**config.mk**
```make
export PLATFORM = asap7
export DESIGN_NAME = cache_mesi_fsm
export DESIGN_NICKNAME = d
export VERILOG_FILES = /design/src/rtl/cache_mesi_fsm.sv
export SDC_FILE = /design/constraint.sdc
export NUM_CORES = 1
export LEC_CHECK = 0
export BUFFER_PORTS_ARGS = -buffer_cell BUFx2_ASAP7_75t_R
export CORE_AREA = 2 2 6.1 6.3
export CORNER = TC
export CTS_CLUSTER_SIZE = 20
export DETAILED_ROUTE_END_ITERATION = 8
export DIE_AREA = 0 0 8.1 8.3
export SYNTH_ARGS = -nofsm -noshare
export SYNTH_HDL_FRONTEND = slang
export SYNTH_SLANG_ARGS = --single-unit
```
**constraint.sdc**
```tcl
# times in ps, capacitances in fF
create_clock -name clk -period 260 [get_ports clk]
set_clock_uncertainty 15 [all_clocks]
set_input_delay 13 -clock clk [delete_from_list [all_inputs] [get_ports clk]]
set_output_delay 13 -clock clk [all_outputs]
set_load 3 [all_outputs]
```
**src/rtl/cache_mesi_fsm.sv**
```systemverilog
// cache_mesi_fsm: per-line MESI coherence state machine with registered bus request outputs
module cache_mesi_fsm (
  input  logic clk,
  input  logic rstb,
  input  logic PrRd,
  input  logic PrWr,
  input  logic BusRd_in,
  input  logic BusRdX_in,
  input  logic BusUpgr_in,
  input  logic C_in,
  output logic BusRd_out,
  output logic BusRdX_out,
  output logic BusUpgr_out,
  output logic BusUpgr_out_new,
  output logic Flush
);
  typedef enum logic [1:0] {I = 2'b00, S = 2'b01, E = 2'b10, M = 2'b11} state_t;
  state_t state_q;
  logic rd_q, rdx_q, upg_q, flush_q;
  logic snoop;
  assign snoop = BusRdX_in | BusUpgr_in;
  assign BusRd_out = rd_q;
  assign BusRdX_out = rdx_q;
  assign BusUpgr_out = upg_q;
  assign BusUpgr_out_new = upg_q;
  assign Flush = flush_q;
  // line state and one-cycle bus outputs; snoops outrank local requests, writes outrank reads
  always_ff @(posedge clk) begin
    rd_q <= 1'b0;
    rdx_q <= 1'b0;
    upg_q <= 1'b0;
    flush_q <= 1'b0;
    if (!rstb) state_q <= I;
    else begin
      case (state_q)
        I: if (!(snoop | BusRd_in)) begin
          if (PrWr) begin
            state_q <= M;
            rdx_q <= 1'b1;
          end else if (PrRd) begin
            state_q <= C_in ? S : E;
            rd_q <= 1'b1;
          end
        end
        S: if (snoop) state_q <= I;
          else if (!BusRd_in && PrWr) begin
            state_q <= M;
            upg_q <= 1'b1;
          end
        E: if (snoop) state_q <= I;
          else if (BusRd_in) state_q <= S;
          else if (PrWr) state_q <= M;
        M: if (snoop | BusRd_in) begin
          state_q <= snoop ? I : S;
          flush_q <= 1'b1;
        end
        default: state_q <= I;
      endcase
    end
  end
endmodule

```
[Word level (Yosys, flattened, before mapping)]
Cells that the tools add are included.
Word-level totals
  bits in read-only memories: 0
  latch bits: 0
  logic and storage cells: 42
  output and inout bits: 5
  register bits after elaboration: 6
  RAM bits: 0
  input bits: 8
  memories kept: 0
Operators by class
  div/mod/pow operators: 0
  magnitude comparators: 0
  $add $sub $neg: 0
  bitwise gates (word level): 5
  eq/ne operators: 8
  reduce and logical (&&, ||, !) cells: 8
  shift-type cells: 0
  multiply operators: 0
  muxes and demuxes: 16
Operators with widths (count)
  $mux 2: 10
  $pmux 2 s4: 1
  $ne 3x3->1 const B: 2
  $reduce_or 3->1: 2
  $mux 1: 5
  $reduce_and 5->1: 1
  $eq 2x2->1 const B: 2
  $ne 2x2->1 const B: 2
  $ne 4x4->1 const B: 1
  $reduce_or 4->1: 1
  $not 1->1: 3
  $eq 2x1->1 const B: 1
  $logic_not 2->1: 1
  $or 1x1->1: 2
  $reduce_and 2->1: 1
  $logic_and 1x1->1: 1
  $logic_not 1->1: 1

[Depth between registers and ports, before layout]
Gate-level depths: netlist (run 1).
  depth in word-level cells: 5
  mapped depth: 5
  mapped depth without buffers: 4

[Worst setup path after synthesis (run 1)]
No wires, ideal clock.
  kind: register to register
  start: register state_q[0]
  end: register state_q[1]
  arrival: 158.6 ps
  clock period less this slack: 191.1 ps
  stages on the path, launching flop included: 5
  buffers on the path: 0
  path slack: 68.9 ps
  data required time: 227.5 ps
  path through: DFFHQNx1 INVx1 OR3x1 AND5x1 OA21x2
On the way
  cells in the longest elaborated chain, start to end: 3
RTL lines
  start: declaration: RTL line 18  | state_t state_q;
  start signal: assignment: RTL line 41  | state_q <= C_in ? S : E;
  start signal: assignment: RTL line 54  | state_q <= snoop ? I : S;
  $eq 2x2->1 (tied with other cells): RTL line 35  | case (state_q)
  $ne 4x4->1 (no source line) (tied with other cells)
  $reduce_and 5->1 (no source line)
Several ways; a longest one is shown, not always the timed one.
A chain may end at the register's enable or synchronous reset.

[Worst setup path in the final report (run 1)]
  start: register state_q[1]
  end: register state_q[0]
Same word-level chain as after synthesis.

==> impl_results.md, run 1 <==
* Finished Layout Cells at 86
* Leading cell type in the layout, fill and taps excluded: BUFx2
* Cell mode on critical path: OA21x2
* VDD IR max at roughly 2.5 mV
* Flop pwr share at 0.472
* Drt drc at 0
* Status: finished, final reports clean
* Slowest cell on crit path: DFFHQNx1
* Combinational power share at 0.170
* Post-route setup TNS at 0 ps
* DR WL M4 at between 10 and 15 um
* Worst-case clock buffer depth at 2
* Die footprint at between 60 and 70 um^2
* Adder-cell share of the synthesized area at 0
* Ports at 13
* Routability Congestion at between 0.4 and 0.5
* Nets at 66
* Syn_nets at 47
* CTS tree: built
* Switching power total at roughly 0.000016 W
* Worst Hold Class: primary input to register
* Antenna-violating nets left at 0
* Wl on M2 at 41 um
* Simple-Gate Fraction of Synth Area at 0.257
* Syn Area/Cell at 0.126 um^2
* Post-synthesis sequential area ratio at 0.355
* Worst-Margin Slew at around 76 ps
* Post-synthesis xor/xnor area fraction at 0
* TritonCTS buffer count at 3
* Worst path cell trace: OA21x2 -> AO31x2 -> OA22x2 -> OA21x2
* Synth Register Bits at 6
* Core Area at around 16 um^2
* Post-synth top area share at 0.355
* Clk Latency, worst-skew pair at between 30 and 40 ps
* Post-synthesis compound-gate area fraction at 0.225
* Largest family of logic cells by synthesized area: simple AND/OR/NAND/NOR gates
* RSZ-0062 raised after global routing: no
* Pleak at approximately 5.8 nW
* # H-tree levels at 1
* Post-synth cell types at 19
* N_diodes at 0
* Pin count of the biggest net entering global routing at 10
* Drt wl/cell at around 1.2 um
* WP data arrival at around 220 ps
* DP HPWL at roughly 79 um
* Setup CP Type: register to register
* Drt pass-1 iters at 2
* Vias in the first global route at 355
* Startpoint types: register
* Drt total wl at a little under 100 um
* Critical Path Fanout Max at 7
* Die width at just over 8 um
* Core Util, Final at 0.426
* Total track usage at 0.0192
* Global-route wire length before repair at roughly 160 um
* Initial Utilization at 0.304
* Initial DRC Count at 12
* Row cnt at 15
* Slowest Stage Delay on Critical Path at 81 ps
* Clock power frac at 0.358
* Synth area leader: DFFHQNx1
* Pwr/cell area at between 8000 and 9000 nW/um^2
* Grt ovf at 0
* Fin crit share at 0.807
* Max Cap Viol at 0
* Final Max Slew Viols at 0
* CTS sink count at 6
* Setup crit end kind: register
* Placed Instances at just under 80
* Post-Synthesis Cells at 39
* M3 WL post-DR at around 35 um
* IO buf count at 12
* Final-report hold violation count at 0
* Clock tree root driver cell: BUFx2
* Area grow syn2layout at 39.9%
* Min Tclk post-route at around 210 ps
* Yosys warns at 1
* Final Setup Violations at 0
* Most frequent cells in the layout: BUFx2, INVx1, DFFHQNx1
* Net Sw Frac at 0.256
* Pint at around 0.000045 W
* Post-Synthesis Cell Area at approximately 4.9 um^2
* Top post-synthesis cells by area: DFFHQNx1, OA21x2, AND5x1
* Fmax achieved at between 4000 and 5000 MHz
* # resized after CTS at 0
* Slew Limit Headroom at 0.764
* Die Y at 8.30 um
* Via Count at 381
* WP data required at about 270 ps
* Clock transition at path regs at approximately 13 ps
* Layout cell share with drive strength beyond 1 at 0.554
* Avg Vias per Cell at 4.43
-- cell usage after synthesis --
cell type	instances
INVx1	8
AND2x2	2
AND4x1	1
AND4x2	1
OAI21x1	1
NOR3x1	1
AO21x1	1
INVx4	1
DFFHQNx1	6
OR4x1	1
AND5x1	3
OA21x2	4
BUFx2	1
OA211x2	1
NOR2x1	1
OA22x2	1
AO31x2	1
OR3x1	2
BUFx6f	2
-- power by group through the flow --
stage,clock network [W],registers [W],logic [W]
after floorplan,0,0.0000293,0.00000710
after global placement,0,0.0000296,0.00000957
after detailed placement,0,0.0000296,0.00000951
after CTS,0.0000220,0.0000289,0.0000104
after global routing,0.0000232,0.0000288,0.0000109
final,0.0000219,0.0000288,0.0000104
-- worst max-delay path, delay by kind of cell, from the launching register on --
kind / cells / cell delay [ps]
AOI/OAI and AO/OA: 4 / 102
DFF: 1 / 81
-- layer usage --
metal / part of all wire / up-vias / global-route usage
M7: 0 / - / 0
M6: 0 / 0 / 0
M5: 0.091 / 0 / 0.0174
M4: 0.12 / 6 / 0.0138
M3: 0.35 / 17 / 0.0288
M2: 0.41 / 189 / 0.0368
M1: - / 169 / -
-- worst paths after layout --
kind / slack (ps) / startpoint / end / cells after the start
worst max register to register: 50 / state_q[1] / state_q[0] / 4
worst max-delay path: 50 / state_q[1] / state_q[0] / 4
worst min register to register: 71 / state_q[0] / Flush / 2
worst min-delay path: 5 / rstb / state_q[1] / 3
-- area by class of cell --
cell class              count  area [um^2]
clock buffers               3        0.219
multi-input cells          21         2.38
flip-flops and latches      6         1.75
fillers                    89         9.29
well taps                  30        0.875
inverters                   9        0.437
repair buffers             17         1.24
-- sequential cells by signal, indices dropped and copies added, names as in the netlist --
signal       cells
BusRdX_out       1
BusRd_out        1
BusUpgr_out      1
Flush            1
state_q          2
-- metrics by stage --
step | cell area (um^2) | hold WS [ps] | power [W] | setup WS [ps]
4_1_cts | 6.90 | 4.57 | 0.0000612 | 51.4
3_5_place_dp | 6.31 | 26.0 | 0.0000391 | 48.9
5_1_grt | 6.90 | 5.66 | 0.0000629 | 46.1
3_3_place_gp | 6.31 | 26.0 | 0.0000392 | 50.4
6_report | 6.90 | 5.10 | 0.0000611 | 50.1
2_1_floorplan | 4.93 | 0.754 | 0.0000364 | 68.9
-- cell families after synthesis --
| group | after synthesis |
|---|---|
| DFF | 6 |
| and+or+nand+nor | 12 |
| AOI/OAI and AO/OA | 9 |
| buffers and inverters | 12 |
-- timing repair --
item / 4_1_cts / 5_1_grt
hold endpoints to repair: 5 / 0
setup buffers: 0 / 0
hold buffers: 5 / 0
(Power assumes the default switching activity.)
==> run 2, diff against run 1 <==
==> constraint.sdc (replaced) <==
# times in ps, capacitances in fF
create_clock -name clk -period 211 [get_ports clk]
set_clock_uncertainty 15 [all_clocks]
set_input_delay 10.55 -clock clk [delete_from_list [all_inputs] [get_ports clk]]
set_output_delay 10.55 -clock clk [all_outputs]
set_load 3 [all_outputs]
==> run 2 against run 1 <==
Via count grew 2.4%. Flip-flop and latch count unchanged. Sequential share of layout area shrank 0.63 points. Sequential power increased by 23%. Critical path type unchanged. Largest power group unchanged. Highest routed layer unchanged.
==> impl_results.md, run 2 (synthesized netlist as in run 1, its figures left out) <==
* Core Area at approximately 16 um^2
* Worst path cell trace: OA21x2 -> AO31x2 -> OA22x2 -> OA21x2
* # resized after CTS at 0
* Register Area at approximately 1.7 um^2
* Initial DRC Count at 5
* Slowest Stage Delay on Critical Path at 77 ps
* WP data required at between 200 and 250 ps
* Drt wl/cell at between 1 and 1.5 um
* Setup crit end kind: register
* Final Setup Violations at 0
* HP Start: rstb
* Top Family by Delay on Critical Path: compound AO/OA/AOI/OAI gates
* Nets at ~70
* Ports at 13
* Total track usage at 0.0201
* Clock transition at path regs at between 10 and 15 ps
* Antenna-violating nets left at 0
* Drt pass-1 iters at 2
* Leading cell type in the layout, fill and taps excluded: BUFx2
* RSZ-0062 raised after global routing: no
* Startpoint types: register
* Worst-Margin Slew at roughly 65 ps
* VDD IR max at roughly 1.7 mV
* Worst Hold Slack at ~1.9 ps
* Reg-to-Reg End: state_q[0]
* Slowest cell on crit path: DFFHQNx1
* Final Max Slew Viols at 0
* Cell mode on critical path: OA21x2
* # H-tree levels at 1
* Final-report hold violation count at 0
* Drt total wl at 97 um
* Clock tree root driver cell: BUFx2
* Max reg flops at 2
* WP data arrival at 213 ps
* Slew Limit Headroom at 0.795
* Clk Latency, worst-skew pair at 36 ps
* Grt ovf at 0
* WP depth at 4
* Total power at around 0.000076 W
* Setup CP Type: register to register
* CTS tree: built
* R2R cell count at 4
* Critical Path Fanout Max at 6
* Row cnt at 15
* Global-route wire length before repair at between 150 and 200 um
* Area occupied by multi-input gates at between 2 and 2.5 um^2
* Pin count of the biggest net entering global routing at 10
* Most frequent cells in the layout: BUFx2, INVx1, DFFHQNx1
* Vias in the first global route at 383
* CTS sink count at 6
* Drt drc at 0
* Die Y at about 8.3 um
* Worst-case clock buffer depth at 2
* DP HPWL at 86 um
* Routability Congestion at between 0.4 and 0.5
* Status: finished, final reports clean
* Initial Utilization at 0.304
* WP buf/inv at 0
* Pleak at just over 6 nW
* IO buf count at 12
* Layout cell share with drive strength beyond 1 at 0.569
* Worst hold endpoint: state_q[1]
* Min Tclk post-route at around 200 ps
* Worst Hold Class: primary input to register
* Max Cap Viol at 0
* Die footprint at 67.2 um^2
* Hold path depth at 3
* Fillers at 98
* Reg2reg start: state_q[1]
* Flop2flop setup slack at 9 ps
* Area grow syn2layout at 43.5%
* Avg Vias per Cell at around 4.4
* Post-route setup TNS at 0 ps
* TritonCTS buffer count at 3
* Die width at roughly 8.1 um
* Largest register by flop count: state_q
* Fmax achieved at 4960 MHz
* N_diodes at 0
* Via Count at 390
* Pwr/cell area at approximately 11,000 nW/um^2
* Fin crit share at 0.956
[run 2: changes by cell type in the layout (fill, tap and decap cells not counted), sizes merged]
cell / delta
BUF: +2
[run 2: worst max-delay path by stage]
| stage | from | to | slack (ps) |
|---|---|---|---|
| 2_1_floorplan | state_q[0] | state_q[1] | 20 |
| 3_3_place_gp | state_q[1] | state_q[0] | 8 |
| 3_5_place_dp | state_q[1] | state_q[0] | 4 |
| 4_1_cts | state_q[1] | state_q[0] | 10 |
| 5_1_grt | state_q[1] | state_q[0] | 6 |
| 6_report | state_q[1] | state_q[0] | 9 |
[run 2: worst min-delay path: stages]
cell	delay (ps)
BUFx2	15
BUFx2	22
OA21x2	18
[run 2: metal layers]
layer / vias to the layer above / routed length [um] / track usage
M7: - / 0 / 0
M6: 0 / 0 / 0
M5: 0 / 10 / 0.0212
M4: 7 / 9 / 0.0108
M3: 20 / 34 / 0.0316
M2: 190 / 43 / 0.0378
M1: 173 / - / -
[run 2: through the flow]
step	util	instance area [um^2]	worst slack [ps]	instances
after global placement	0.401	6.49	8.40	80
after global routing	0.437	7.07	6.23	88
final	0.437	7.07	9.32	88
after CTS	0.437	7.07	9.80	88
after detailed placement	0.401	6.49	4.21	80
after floorplan	-	4.93	19.9	39
[run 2: layout make-up]
| class | count | area share |
|---|---|---|
| Timing Repair Buffer | 19 | 0.200 |
| Clock buffer | 3 | 0.0309 |
| Tap cell | 30 | 0.124 |
| Sequential cell | 6 | 0.247 |
| Multi-Input combinational cell | 21 | 0.336 |
| Inverter | 9 | 0.0619 |
[run 2: where the power goes]
group | switching [W] | internal [W] | leakage, nW
registers | 0.000000507 | 0.0000348 | 1.32
clock network | 0.0000122 | 0.0000144 | 0.205
logic | 0.00000634 | 0.00000727 | 4.64
[run 2: timing repair]
| action | in CTS | in global routing |
|---|---|---|
| setup endpoints to repair | 0 | 0 |
| setup buffers | 0 | 0 |
| endpoints found under the hold margin | 5 | 0 |
| hold buffers | 5 | 0 |
==> run 3, diff against run 2 <==
--- a/config.mk
+++ b/config.mk
@@ -5,12 +5,13 @@
 export SDC_FILE = /design/constraint.sdc
 export NUM_CORES = 1
 export LEC_CHECK = 0
+export ABC_CLOCK_PERIOD_IN_PS = 211
 export BUFFER_PORTS_ARGS = -buffer_cell BUFx2_ASAP7_75t_R
-export CORE_AREA = 2 2 6.1 6.3
+export CORE_MARGIN = 2
+export CORE_UTILIZATION = 29
 export CORNER = TC
 export CTS_CLUSTER_SIZE = 20
 export DETAILED_ROUTE_END_ITERATION = 8
-export DIE_AREA = 0 0 8.1 8.3
 export SYNTH_ARGS = -nofsm -noshare
 export SYNTH_HDL_FRONTEND = slang
 export SYNTH_SLANG_ARGS = --single-unit
==> run 3 against run 2 <==
Global-route usage is 0.087 points lower. Clock-buffer cell count unchanged. Critical path depth is the same. Largest cell class unchanged. Combinational power down 4%. Critical endpoint is now state_q[1].
==> impl_results.md, run 3 (synthesized netlist as in run 1, its figures left out) <==
* Status: finished, final reports clean
* Reg-to-Reg End: state_q[1]
* CTS tree: built
* IO buf count at 12
* WP data arrival at between 200 and 250 ps
* Wl on M2 at around 34 um
* Total track usage at 0.0193
* Min Tclk post-route at between 150 and 200 ps
* Slew Limit Headroom at 0.843
* Global-route wire length before repair at around 160 um
* Postcts setup bufs at 0
* Die Y at ~8.1 um
* Initial Utilization at 0.322
* Final-report hold violation count at 0
* DR WL M4 at 17 um
* Worst Hold Slack at roughly 3.0 ps
* Die footprint at roughly 66 um^2
* Post-route setup TNS at 0 ps
* Routability Congestion at 0.503
* Final instance area at slightly below 7 um^2
* DP HPWL at approximately 84 um
* Setup CP Type: register to register
* Largest register by flop count: state_q
* Leading cell type in the layout, fill and taps excluded: BUFx2
* Placed Area at about 6.3 um^2
* WP data required at 221 ps
* M3 WL post-DR at between 30 and 40 um
* Worst slack, placed at 9.69 ps
* Layout cell share with drive strength beyond 1 at 0.554
* Slowest cell on crit path: DFFHQNx1
* Initial DRC Count at 12
* Max reg flops at 2
* Via Count at 390
* Critical Path Fanout Max at 5
* Clk Latency, worst-skew pair at between 30 and 40 ps
* Die width at roughly 8.1 um
* RSZ-0062 raised after global routing: no
* Clock tree root driver cell: BUFx2
* Slowest Stage Delay on Critical Path at about 61 ps
* Most frequent cells in the layout: BUFx2, INVx1, DFFHQNx1
* Row cnt at 14
* Nets at 66
* Crit path capture: state_q[1]
* CTS sink count at 6
* Pleak at slightly below 6 nW
* R2R cell count at 4
* Grt ovf at 0
* Antenna-violating nets left at 0
* Worst Hold Class: primary input to register
* Drt wl/cell at approximately 1.2 um
* Worst setup startpoint: state_q[0]
* Final Max Slew Viols at 0
* Avg Vias per Cell at roughly 4.6
* Vias in the first global route at about 390
* Fmax achieved at approximately 5000 MHz
* Setup crit end kind: register
* Drt total wl at 97 um
* # H-tree levels at 1
* N_diodes at 0
* Fin crit share at 0.942
* Drt drc at 0
* Reg2reg start: state_q[0]
* Pin count of the biggest net entering global routing at 10
* Clock transition at path regs at 13 ps
* Worst path cell trace: INVx1 -> OR3x1 -> AND5x1 -> OA21x2
* Area grow syn2layout at 39.1%
* Worst-case clock buffer depth at 2
* VDD IR max at ~2.5 mV
* Final Setup Violations at 0
* Pwr/cell area at between 10,000 and 15,000 nW/um^2
* TritonCTS buffer count at 3
* Ports at 13
* Max Cap Viol at 0
* Drt pass-1 iters at 2
* Startpoint types: register
* Core Area at roughly 15 um^2
* Flop2flop setup slack at around 12 ps
* Core Util, Final at 0.448
* Worst-Margin Slew at roughly 50 ps
* Worst Slack Setup Final at around 12 ps
-- run 3: changes by cell type in the layout (fill, tap and decap cells not counted) --
cell   change
BUFx2      -1
BUFx3      -1
-- run 3: through the flow --
stage           power, W  std cells
5_1_grt        0.0000767         84
4_1_cts        0.0000749         84
3_3_place_gp   0.0000485         77
6_report       0.0000744         84
3_5_place_dp   0.0000485         77
2_1_floorplan  0.0000449         39
-- run 3: metal layers --
metal | vias to the layer above | share of wire | GRT usage
M1 | 169 | - | -
M2 | 186 | 0.35 | 0.0354
M3 | 27 | 0.38 | 0.0295
M4 | 8 | 0.18 | 0.0141
M5 | 0 | 0.082 | 0.0180
M6 | 0 | 0 | 0
M7 | - | 0 | 0
-- run 3: final cells by class --
type,count,area (um^2)
multi-input combinational,21,2.38
clock buffer,3,0.219
inverter,9,0.437
timing repair buffer,17,1.25
fill,80,8.46
tap,28,0.816
sequential,6,1.75
-- run 3: report_power, final --
| group | leakage, nW | internal, W | switching, W |
|---|---|---|---|
| Combinational | 4.33 | 0.00000685 | 0.00000626 |
| Sequential | 1.32 | 0.0000349 | 0.000000581 |
| Clock | 0.205 | 0.0000144 | 0.0000114 |
-- run 3: worst min-delay path by stage --
stage / cells past startpoint / start / slack, ps / endpoint
floorplan: 1 / rstb / -2 / BusRdX_out
global placement: 2 / PrRd / 24 / BusRd_out
detailed placement: 2 / PrRd / 24 / BusRd_out
CTS: 3 / rstb / 1 / state_q[1]
global route: 3 / rstb / 1 / state_q[1]
finish: 3 / rstb / 3 / state_q[1]
-- run 3: worst max-delay path, delay by kind of cell (launching register included) --
family | cells | cell delay, ps
buffers and inverters | 1 | 29
AOI/OAI and AO/OA | 1 | 22
DFF | 1 | 61
and+or+nand+nor | 2 | 61
-- run 3: what timing repair did --
action                     4_1_cts  5_1_grt
setup endpoints to repair        0        0
hold buffers                     4        0
gates resized for setup          0        0
hold endpoints to repair         5        0
